`config.mk`:
```
export PLATFORM = ihp-sg13g2
export DESIGN_NAME = gray_decoder
export DESIGN_NICKNAME = d
export VERILOG_FILES = /design/src/rtl/gray_pkg.sv /design/src/rtl/gray2bin_comb.sv /design/src/rtl/gray_decoder.sv
export SDC_FILE = /design/constraint.sdc
export NUM_CORES = 1
export LEC_CHECK = 0
export BUFFER_PORTS_ARGS = -buffer_cell sg13g2_buf_4
export CORE_MARGIN = 24
export CORE_UTILIZATION = 36
export CTS_CLUSTER_SIZE = 8
export DETAILED_ROUTE_END_ITERATION = 10
export GPL_ROUTABILITY_DRIVEN = 0
export PLACE_DENSITY_LB_ADDON = 0.2
export RECOVER_POWER = 50
export REMOVE_ABC_BUFFERS = 1
export SETUP_SLACK_MARGIN = 0.05
export SLEW_MARGIN = 20
export SYNTH_ARGS = -nofsm -noshare
export SYNTH_HDL_FRONTEND = slang
export SYNTH_SLANG_ARGS = --single-unit
```
`constraint.sdc`:
```
create_clock -name clk -period 1.7 [get_ports clk]
set_input_delay 0.17 -clock clk [delete_from_list [all_inputs] [get_ports clk]]
set_output_delay 0.17 -clock clk [all_outputs]
set_load 0.005 [all_outputs]
```
`src/rtl/gray_pkg.sv`:
```
// Shared definitions for the Gray-code decoder: default width, step encodings and
// a width-agnostic Gray-to-binary helper.
package gray_pkg;

   localparam int unsigned DEFAULT_WIDTH = 4;
   localparam int unsigned GRAY_MAX_W    = 64;

   typedef enum logic [1:0] {
      STEP_HOLD    = 2'b00,
      STEP_UP      = 2'b01,
      STEP_DOWN    = 2'b10,
      STEP_ILLEGAL = 2'b11
   } step_dir_e;

   // Each binary bit is the XOR of its Gray bit and every Gray bit above it.
   // Zero-extended inputs decode correctly because the padding bits contribute nothing.
   function automatic logic [GRAY_MAX_W-1:0] gray2bin(input logic [GRAY_MAX_W-1:0] g);
      logic [GRAY_MAX_W-1:0] b;
      b = g;
      for (int i = 1; i < GRAY_MAX_W; i++) begin
         b ^= g >> i;
      end
      return b;
   endfunction

endpackage

```
`src/rtl/gray2bin_comb.sv`:
```
// Purely combinational Gray-to-binary converter, MSB of gray_i is the most significant bit.
module gray2bin_comb
   import gray_pkg::*;
#(
   parameter int unsigned WIDTH = DEFAULT_WIDTH
) (
   input  logic [WIDTH-1:0] gray_i,
   output logic [WIDTH-1:0] bin_o
);

   assign bin_o = WIDTH'(gray2bin(GRAY_MAX_W'(gray_i)));

endmodule

```
`src/rtl/gray_decoder.sv`:
```
// Registered Gray-to-binary decoder with valid/ready handshake and a single-step checker
// reporting step direction, a sticky error flag and a saturating error counter.
module gray_decoder
   import gray_pkg::*;
#(
   parameter int unsigned WIDTH     = DEFAULT_WIDTH,
   parameter int unsigned ERR_CNT_W = 8
) (
   input  logic                 clk,
   input  logic                 rst_n,
   input  logic [WIDTH-1:0]     gray_in,
   input  logic                 in_valid,
   output logic                 in_ready,
   output logic [WIDTH-1:0]     bin_out,
   output logic                 out_valid,
   input  logic                 out_ready,
   output logic [1:0]           step_dir,
   output logic                 step_err,
   output logic [ERR_CNT_W-1:0] err_count,
   input  logic                 clr_err
);

   logic [WIDTH-1:0]     bin_dec;
   logic [WIDTH-1:0]     delta;
   logic                 accept;
   step_dir_e            dir_calc;

   logic [WIDTH-1:0]     bin_q, bin_d;
   logic                 out_valid_q, out_valid_d;
   step_dir_e            dir_q, dir_d;
   logic                 err_q, err_d;
   logic [ERR_CNT_W-1:0] cnt_q, cnt_d;
   logic [WIDTH-1:0]     prev_bin_q, prev_bin_d;
   logic                 prev_valid_q, prev_valid_d;

   gray2bin_comb #(
      .WIDTH (WIDTH)
   ) u_gray2bin (
      .gray_i (gray_in),
      .bin_o  (bin_dec)
   );

   always_comb begin
      in_ready = !out_valid_q || out_ready;
      accept   = in_valid && in_ready;
      delta    = bin_dec - prev_bin_q;

      // Modular difference makes max->0 an up step and 0->max a down step.
      dir_calc = STEP_ILLEGAL;
      if (!prev_valid_q || (delta == '0)) begin
         dir_calc = STEP_HOLD;
      end else if (delta == WIDTH'(1)) begin
         dir_calc = STEP_UP;
      end else if (delta == '1) begin
         dir_calc = STEP_DOWN;
      end

      bin_d        = bin_q;
      out_valid_d  = out_valid_q;
      dir_d        = dir_q;
      err_d        = err_q;
      cnt_d        = cnt_q;
      prev_bin_d   = prev_bin_q;
      prev_valid_d = prev_valid_q;

      if (accept) begin
         bin_d        = bin_dec;
         out_valid_d  = 1'b1;
         dir_d        = dir_calc;
         prev_bin_d   = bin_dec;
         prev_valid_d = 1'b1;
      end else if (out_ready) begin
         out_valid_d = 1'b0;
      end

      // A clear in the same cycle as an illegal jump drops that error.
      if (clr_err) begin
         err_d = 1'b0;
         cnt_d = '0;
      end else if (accept && (dir_calc == STEP_ILLEGAL)) begin
         err_d = 1'b1;
         if (cnt_q != '1) begin
            cnt_d = cnt_q + ERR_CNT_W'(1);
         end
      end
   end

   always_ff @(posedge clk or negedge rst_n) begin
      if (!rst_n) begin
         bin_q        <= '0;
         out_valid_q  <= 1'b0;
         dir_q        <= STEP_HOLD;
         err_q        <= 1'b0;
         cnt_q        <= '0;
         prev_bin_q   <= '0;
         prev_valid_q <= 1'b0;
      end else begin
         bin_q        <= bin_d;
         out_valid_q  <= out_valid_d;
         dir_q        <= dir_d;
         err_q        <= err_d;
         cnt_q        <= cnt_d;
         prev_bin_q   <= prev_bin_d;
         prev_valid_q <= prev_valid_d;
      end
   end

   assign bin_out   = bin_q;
   assign out_valid = out_valid_q;
   assign step_dir  = dir_q;
   assign step_err  = err_q;
   assign err_count = cnt_q;

endmodule

```
==> impl_metrics.py, run 1 <==
metrics = {
    "floorplanning": {
        "die_area_um2": 16100,
        "rows": 20,
        "die_y_um": 127,
        "io_pins": 26,
        "tap-cell-count": 0,
        "start_util_pct": 37.8,
        "die_x_um": 127,
        "core_area_um2": 5950,
    },
    "hold_path": {
        "hold_path_depth": 2,
        "hp-class": "input port to flop",
        "worstHoldStart": "in_valid",
        "whs_endpoint": "out_valid",
    },
    "global_route": {
        "grt-ovfl-total": 0,
        "grt_pass1_vias": 1124,
        "antenna_found_initial": 0,
        "grt_pass1_wl_um": 6690,
        "grtUsageTotal_pct": 3.76,
        "grt_max_degree": 9,
    },
    "logic_synthesis": {
        "synth_area_leaders": "dfrbpq_1 37%, mux2_1 5.6%, and2_1 4.0%",
        "synth_most_common_cell": "dfrbpq_1",
        "syn-cell-area_um2": 2250,
        "avgSynthCellArea_um2": 15.0,
        "yosysSeqAreaShare_pct": 37.0,
        "yosys.area.top_type_share_pct": 37.0,
        "yosysWarnings": 1,
        "ys_ff_latch": 17,
        "synth_cell_types": 32,
        "synth-main-ff-cell": "dfrbpq_1",
        "synth_largest_area_cell": "dfrbpq_1",
        "synthTopCellsByCount": "17 x dfrbpq_1, 10 x and2_1, 10 x nand2_1, 10 x nor2_1, 10 x o21ai_1",
        "syn_inst": 150,
    },
    "final_layout": {
        "drive_gt1_share_pct": 15.8,
        "finalInstanceArea_um2": 2670,
        "antennaDiodeCount": 0,
        "nNetsFinal": 198,
        "area_delta_synth_final_pct": 18.8,
    },
    "clocking": {
        "cts_hold_buf": 0,
        "clk_pin_slew_worst_paths_ns": 0.04,
        "clk_path_buf_depth": 2,
        "numCtsBuffers": 5,
        "tritoncts": "done",
        "clkLatencyLatePin_ns": 0.19,
        "cts.htree.levels": 2,
        "cts_root_buffer": "buf_4",
        "cts_sinks": 17,
    },
    "timing": {
        "drv_fanout": 0,
        "final_hold_viol_count": 0,
        "slew_viol_final": 0,
        "rsz0062_at_grt": "false",
        "finalSetupViolations": 0,
        "skew_ns": 0.00414,
        "post-route-min-period_ns": 1.52,
        "fmax_mhz": 656,
        "finalCritPeriodShare_pct": 89.7,
        "slew_headroom_pct": 90.1,
        "tns_ns": 0,
        "worst_slew_pin_slew_ns": 0.248,
    },
    "setup_path": {
        "crit_path_max_fanout": 7,
        "reg2reg_to": "err_count[6]",
        "cp.required_ns": 1.74,
        "path_class": "flop to flop",
        "critical_path.endpoint_type": "flop",
        "start_kind": "flop",
        "r2r-start": "prev_bin_q[1]",
        "r2r_setup_slack_ns": 0.18,
        "ff2ff_path_depth": 10,
        "critical_path_arrival_ns": 1.57,
    },
    "detailed_routing": {
        "totalWireLength_um": 4160,
        "route.vias.total": 1119,
        "drt_first_iter_violations": 69,
        "via_per_inst": 5.89,
        "wire_per_inst_um": 21.9,
        "ant_nets": 0,
        "drc_errors": 0,
        "dr.pass1.iters": 4,
    },
    "status": {
        "status": "complete, no violations",
    },
    "placed_design": {
        "portBuffers": 25,
        "dp_hpwl_um": 3380,
        "placed_area_um2": 2560,
    },
    "power_and_ir_drop": {
        "p_leak_nw": 215,
        "ir_drop_v": 0.00294,
        "p_per_area_nw_per_um2": 403,
    },
    "flow_run": {
        "drv_cap": 0,
    },
}
[state kept, by name, summed over array words and instances (netlist names)]
signal	cells
out_valid	1
prev_bin_q	4
prev_valid_q	1
step_err	1
err_count	8
step_dir	2
[stage by stage]
step / total power, W / util (%) / hold slack (ns) / setup WS, ns / std cells
floorplan: 0.000755 / - / 0.223 / 0.0621 / 141
global placement: 0.000871 / 43.1 / 0.288 / 0.147 / 179
detailed placement: 0.000874 / 43.1 / 0.285 / 0.0944 / 179
CTS: 0.00109 / 44.6 / 0.138 / 0.0711 / 187
global route: 0.00114 / 44.9 / 0.135 / 0.0530 / 190
finish: 0.00108 / 44.9 / 0.144 / 0.176 / 190
[layout by cell type, fill, tap and decap left out, types with 5 or more instances in the layout]
cell           instances
buf_4                 22
dfrbpq_1              16
buf_1                 14
inv_1                 12
and2_1                10
nand2_1               10
o21ai_1               10
nor2_1                10
a21oi_1                9
nand2b_1               7
mux2_1                 7
dlygate4sd2_1          7
nor2b_1                6
nor3_1                 5
nand3_1                5
xnor2_1                5
a221oi_1               5
and3_1                 5
[logic make-up after synthesis]
group                  count (synthesis)  synth area share [%]
AO/OA/AOI/OAI                         29                  13.8
buffers and inverters                 18                  8.63
flip-flops                            17                  37.0
XOR/XNOR                               8                  5.16
multiplexers                           7                  5.65
AND/OR/NAND/NOR                       71                  29.8
[cell type report]
type / instances / area [um^2]
Fill cell: 382 / 3280
Multi-Input combinational cell: 115 / 1220
Sequential cell: 17 / 835
Timing Repair Buffer: 41 / 477
Clock buffer: 5 / 72.6
Inverter: 9 / 49.0
Clock inverter: 3 / 16.3
[critical path: stages (launching register included)]
cell	delay, ns
dfrbpq_1	0.24
buf_2	0.14
and2_1	0.11
nand2_1	0.09
nand4_1	0.07
nand3b_1	0.10
a221oi_1	0.15
buf_2	0.12
buf_1	0.12
nand3_1	0.09
a221oi_1	0.16
[report_power, final]
group,internal [W],switching (W)
Combinational,0.000133,0.000132
Sequential,0.000580,0.0000233
Clock,0.000113,0.0000963
Total,0.000826,0.000251
[per-layer routing]
| metal | vias to the layer above | global-route usage (%) | routed length (um) |
|---|---|---|---|
| Metal3 | 14 | 5.78 | 1780 |
| Metal4 | 0 | 0 | 50 |
| Metal1 | 612 | - | - |
| Metal2 | 493 | 9.70 | 2330 |
| Metal5 | - | 0 | 0 |
[repair_timing]
item                       4_1_cts  5_1_grt
setup endpoints to repair        0        7
setup buffers                    0        3
resized for setup                0        3
[how the worst max path moves through the flow]
| stage | startpoint | to | slack [ns] | depth (start not counted) |
|---|---|---|---|---|
| finish | prev_bin_q[1] | err_count[6] | 0.18 | 10 |
| global route | prev_bin_q[1] | err_count[5] | 0.05 | 9 |
| CTS | prev_bin_q[0] | err_count[6] | 0.07 | 10 |
| detailed placement | prev_bin_q[0] | err_count[6] | 0.09 | 10 |
| global placement | prev_bin_q[0] | err_count[5] | 0.15 | 10 |
| floorplan | prev_bin_q[0] | err_count[2] | 0.06 | 7 |
No activity file was read; power rests on OpenSTA's default activity.
==> inputs of run 2 (changes only) <==
--- a/config.mk
+++ b/config.mk
@@ -11,7 +11,6 @@
 export CTS_CLUSTER_SIZE = 8
 export DETAILED_ROUTE_END_ITERATION = 10
 export GPL_ROUTABILITY_DRIVEN = 0
-export PLACE_DENSITY_LB_ADDON = 0.2
 export RECOVER_POWER = 50
 export REMOVE_ABC_BUFFERS = 1
 export SETUP_SLACK_MARGIN = 0.05
==> impl_metrics.py, run 2 (synthesis gave the netlist of run 1 again) <==
metrics = {
    "timing": {
        "post-route-min-period_ns": 1.52,
        "final_hold_viol_count": 0,
        "skew_ns": 0.00373,
        "slew_viol_final": 0,
        "finalCritPeriodShare_pct": 89.5,
        "slew_headroom_pct": 90.2,
        "rsz0062_at_grt": "false",
        "tns_ns": 0,
        "worst_slew_pin_slew_ns": 0.245,
        "finalSetupViolations": 0,
        "drv_fanout": 0,
        "fmax_mhz": 657,
    },
    "hold_path": {
        "worstHoldStart": "in_valid",
        "hold_path_depth": 2,
        "hp-class": "input port to flop",
        "whs_endpoint": "out_valid",
    },
    "setup_path": {
        "slowest_stage": "dfrbpq_2",
        "r2r-start": "prev_bin_q[0]",
        "reg2reg_to": "err_count[3]",
        "r2r_setup_slack_ns": 0.18,
        "ff2ff_path_depth": 9,
        "start_kind": "flop",
        "critical_path_arrival_ns": 1.59,
        "critical_path.endpoint_type": "flop",
        "path_cells": "buf_2, nand2b_1, a21oi_2, o21ai_1, a21oi_1, a221oi_1, buf_2, and4_1, mux2_1",
        "crit_path_max_fanout": 8,
        "critPathMaxStageDelay_ns": 0.23,
        "path_class": "flop to flop",
        "crit_top_cell": "buf_2",
        "cp.required_ns": 1.77,
    },
    "clocking": {
        "tritoncts": "done",
        "clk_path_buf_depth": 2,
        "cts_root_buffer": "buf_4",
        "clkLatencyLatePin_ns": 0.19,
        "cts_hold_buf": 0,
        "clk_pin_slew_worst_paths_ns": 0.04,
        "cts.htree.levels": 2,
        "numCtsBuffers": 5,
        "cts_sinks": 17,
    },
    "flow_run": {
        "drv_cap": 0,
    },
    "global_route": {
        "grtUsageTotal_pct": 3.93,
        "grt_max_degree": 9,
        "grt_pass1_vias": 1131,
        "grt-ovfl-total": 0,
        "antenna_found_initial": 0,
        "grt_pass1_wl_um": 7080,
    },
    "detailed_routing": {
        "dr.pass1.iters": 4,
        "ant_nets": 0,
        "drc_errors": 0,
        "drt_first_iter_violations": 69,
        "wl_metal3_um": 1980,
        "wire_per_inst_um": 22.8,
        "totalWireLength_um": 4340,
        "via_per_inst": 5.99,
        "route.vias.total": 1138,
        "wl_metal2_um": 2250,
        "wl_metal4_um": 106,
    },
    "floorplanning": {
        "start_util_pct": 37.8,
        "die_area_um2": 16100,
        "die_x_um": 127,
        "tap-cell-count": 0,
        "rows": 20,
        "io_pins": 26,
        "core_area_um2": 5950,
        "die_y_um": 127,
    },
    "final_layout": {
        "area_delta_synth_final_pct": 19.1,
        "final_cell_mix": "22 x buf_4, 15 x dfrbpq_1, 13 x buf_1",
        "nNetsFinal": 198,
        "antennaDiodeCount": 0,
        "final_util_pct": 45.0,
        "largest_register_ffs": 8,
        "drive_gt1_share_pct": 17.4,
        "final_common_cell": "buf_4",
    },
    "power_and_ir_drop": {
        "p_leak_nw": 215,
        "p_per_area_nw_per_um2": 404,
        "ir_drop_v": 0.00362,
    },
    "placed_design": {
        "portBuffers": 25,
        "dp_hpwl_um": 3460,
    },
    "status": {
        "status": "complete, no violations",
    },
}
==> run 2: changes by cell type in the layout (fill, tap and decap cells not counted) <==
cell	delta
dfrbpq_2	+1
nand2_2	+1
buf_2	+1
nand2_1	-1
buf_1	-1
dfrbpq_1	-1
==> run 2: stage by stage <==
stage / setup WS, ns / hold WS [ns] / area [um^2] / power (W) / instances
after global routing: 0.0584 / 0.133 / 2680 / 0.00115 / 190
final: 0.179 / 0.148 / 2680 / 0.00108 / 190
after global placement: 0.132 / 0.285 / 2560 / 0.000870 / 179
after floorplan: 0.0621 / 0.223 / 2100 / 0.000755 / 141
after CTS: 0.0552 / 0.139 / 2650 / 0.00109 / 187
after detailed placement: 0.0761 / 0.290 / 2560 / 0.000876 / 179
==> run 2: layout make-up <==
class,count,area (um^2)
sequential,17,836
fill,380,3270
multi-input combinational,115,1230
inverter,9,49.0
clock inverter,3,16.3
timing repair buffer,41,479
clock buffer,5,72.6
==> run 2: worst max-delay path: cells and delay by family, from the launching register on <==
kind | cells | cell delay, ns
and+or+nand+nor | 2 | 0.26
buffers and inverters | 2 | 0.27
AOI/OAI and AO/OA | 4 | 0.49
DFF | 1 | 0.23
muxes | 1 | 0.16
==> run 2: worst max path at each step <==
stage | startpoint | to | cells after the start
finish | prev_bin_q[0] | err_count[3] | 9
global route | prev_bin_q[0] | err_count[3] | 9
CTS | prev_bin_q[0] | err_count[3] | 9
detailed placement | prev_bin_q[0] | err_count[3] | 9
global placement | prev_bin_q[0] | err_count[2] | 9
floorplan | prev_bin_q[0] | err_count[2] | 7
==> run 2: report_power, final <==
| part | switching (W) | total, W | internal, W |
|---|---|---|---|
| clock | 0.0000944 | 0.000208 | 0.000113 |
| combinational | 0.000134 | 0.000268 | 0.000134 |
| sequential | 0.0000256 | 0.000607 | 0.000582 |
| total | 0.000254 | 0.00108 | 0.000829 |
==> run 2: timing repair <==
| item | 4_1_cts | 5_1_grt |
|---|---|---|
| pin swaps | 0 | 2 |
| setup endpoints to repair | 4 | 9 |
| resized for setup | 1 | 6 |
| setup buffers | 0 | 3 |
| hold endpoints to repair | 0 | 0 |
==> run 2: per-layer routing <==
layer	share of wire, %	GRT usage (%)	vias to the layer above
Metal5	0	0	-
Metal4	2.4	0.117	0
Metal3	46	6.27	18
Metal2	52	9.73	511
Metal1	-	-	609
==> inputs of run 3 (changes only) <==
--- a/config.mk
+++ b/config.mk
@@ -11,6 +11,7 @@
 export CTS_CLUSTER_SIZE = 8
 export DETAILED_ROUTE_END_ITERATION = 10
 export GPL_ROUTABILITY_DRIVEN = 0
+export HOLD_SLACK_MARGIN = 0.05
 export RECOVER_POWER = 50
 export REMOVE_ABC_BUFFERS = 1
 export SETUP_SLACK_MARGIN = 0.05
==> constraint.sdc (replaced) <==
create_clock -name clk -period 1.7 [get_ports clk]
set_input_delay 0 -clock clk [delete_from_list [all_inputs] [get_ports clk]]
set_output_delay 0 -clock clk [all_outputs]
set_load 0.005 [all_outputs]
==> impl_metrics.py, run 3 (synthesis gave the netlist of run 1 again) <==
metrics = {
    "floorplanning": {
        "start_util_pct": 37.8,
        "die_y_um": 127,
        "core_area_um2": 5950,
        "io_pins": 26,
        "die_x_um": 127,
        "rows": 20,
        "die_area_um2": 16100,
        "tap-cell-count": 0,
    },
    "timing": {
        "slew_headroom_pct": 91.1,
        "fmax_mhz": 650,
        "slew_viol_final": 0,
        "skew_ns": 0.00441,
        "finalCritPeriodShare_pct": 90.5,
        "tns_ns": 0,
        "drv_fanout": 0,
        "rsz0062_at_grt": "false",
        "finalSetupViolations": 0,
        "worst_slew_pin_slew_ns": 0.224,
        "post-route-min-period_ns": 1.54,
        "final_hold_viol_count": 0,
    },
    "final_layout": {
        "antennaDiodeCount": 0,
        "fillers": 384,
        "drive_gt1_share_pct": 11.0,
        "final_cell_mix": "15 x dfrbpq_1, 15 x buf_1, 15 x dlygate4sd2_1",
        "largest_register_ffs": 8,
        "nNetsFinal": 199,
        "finalInstanceArea_um2": 2700,
        "final_util_pct": 45.3,
        "area_delta_synth_final_pct": 19.8,
    },
    "global_route": {
        "grt_pass1_vias": 1166,
        "grt_pass1_wl_um": 7080,
        "grtUsageTotal_pct": 3.95,
        "grt-ovfl-total": 0,
        "antenna_found_initial": 0,
        "grt_max_degree": 9,
    },
    "detailed_routing": {
        "ant_nets": 0,
        "wire_per_inst_um": 23.5,
        "wl_metal4_um": 85,
        "dr.pass1.iters": 4,
        "wl_metal3_um": 1990,
        "drt_first_iter_violations": 52,
        "route.vias.total": 1146,
        "via_per_inst": 6.00,
        "totalWireLength_um": 4490,
        "wl_metal2_um": 2410,
        "drc_errors": 0,
    },
    "clocking": {
        "clk_pin_slew_worst_paths_ns": 0.04,
        "cts_sinks": 17,
        "cts.htree.levels": 2,
        "clk_path_buf_depth": 2,
        "clkLatencyLatePin_ns": 0.19,
        "tritoncts": "done",
        "numCtsBuffers": 5,
        "cts_root_buffer": "buf_4",
    },
    "setup_path": {
        "crit_path_max_fanout": 8,
        "start_kind": "flop",
        "critPathLaunch": "prev_bin_q[1]",
        "r2r_setup_slack_ns": 0.16,
        "path_class": "flop to flop",
        "cp.required_ns": 1.77,
        "path_cells": "buf_1, and2_1, nand2_1, nand4_1, nand3b_1, a221oi_1, buf_2, and4_1, mux2_1",
        "ff2ff_path_depth": 9,
        "slowest_stage": "dfrbpq_2",
        "critPathMaxStageDelay_ns": 0.23,
        "r2r-start": "prev_bin_q[1]",
        "critical_path_arrival_ns": 1.61,
        "reg2reg_to": "err_count[3]",
        "critical_path.endpoint_type": "flop",
    },
    "hold_path": {
        "hold_path_depth": 3,
        "whs_endpoint": "out_valid",
        "hp-class": "input port to flop",
        "worstHoldStart": "out_ready",
    },
    "placed_design": {
        "placed_area_um2": 2570,
        "portBuffers": 25,
        "dp_hpwl_um": 3670,
    },
    "power_and_ir_drop": {
        "p_leak_nw": 212,
        "ir_drop_v": 0.00228,
        "p_per_area_nw_per_um2": 403,
    },
    "status": {
        "status": "complete, no violations",
    },
    "flow_run": {
        "drv_cap": 0,
    },
}
## run 3: changes by cell type in the layout (fill, tap and decap cells not counted)
| cell | change |
|---|---|
| buf_1 | +2 |
| nand2_1 | +1 |
| buf_2 | -3 |
| dlygate4sd2_1 | +8 |
| dlygate4sd3_1 | +2 |
| buf_4 | -8 |
| nand2_2 | -1 |
## run 3: layout make-up
type	count	area [um^2]	area share, %
clock buffer	5	72.6	2.69
clock inverter	3	16.3	0.606
inverter	9	49.0	1.82
multi-input combinational	115	1220	45.4
sequential	17	836	31.0
timing repair buffer	42	499	18.5
## run 3: per-layer routing
metal,vias to the layer above,global-route usage [%],part of all wire (%)
Metal1,615,-,-
Metal2,502,9.97,54
Metal3,29,6.23,44
Metal4,0,0.0292,1.9
Metal5,-,0,0
## run 3: how the worst max path moves through the flow
stage                    to  slack [ns]  depth (start not counted)
3_3_place_gp   err_count[3]        0.15                          9
3_5_place_dp   err_count[3]        0.09                          9
4_1_cts        err_count[3]        0.07                          9
6_report       err_count[3]        0.16                          9
5_1_grt            step_err        0.04                         10
2_1_floorplan  err_count[2]        0.06                          7
## run 3: critical path: cells and delay by family (launching register included)
family,cells,cell delay (ns)
buffers and inverters,2,0.31
muxes,1,0.16
AOI/OAI and AO/OA,1,0.20
DFF,1,0.23
and+or+nand+nor,5,0.52
## run 3: through the flow
step | hold WS, ns | total power (W) | setup slack [ns] | cells
global placement | 0.167 | 0.000870 | 0.149 | 180
floorplan | 0.0527 | 0.000755 | 0.0621 | 141
detailed placement | 0.170 | 0.000880 | 0.0894 | 180
CTS | 0.0580 | 0.00110 | 0.0674 | 190
finish | 0.0483 | 0.00109 | 0.161 | 191
global route | 0.0432 | 0.00115 | 0.0441 | 191
## run 3: power by group
part	internal, W	switching [W]
registers	0.000581	0.0000250
logic	0.000130	0.000135
clock network	0.000113	0.000102
## run 3: repair_timing
action	4_1_cts	5_1_grt
resized for setup	0	3
endpoints found under the setup margin	0	9
setup buffers	0	1
hold buffers	2	0
endpoints found under the hold margin	4	0
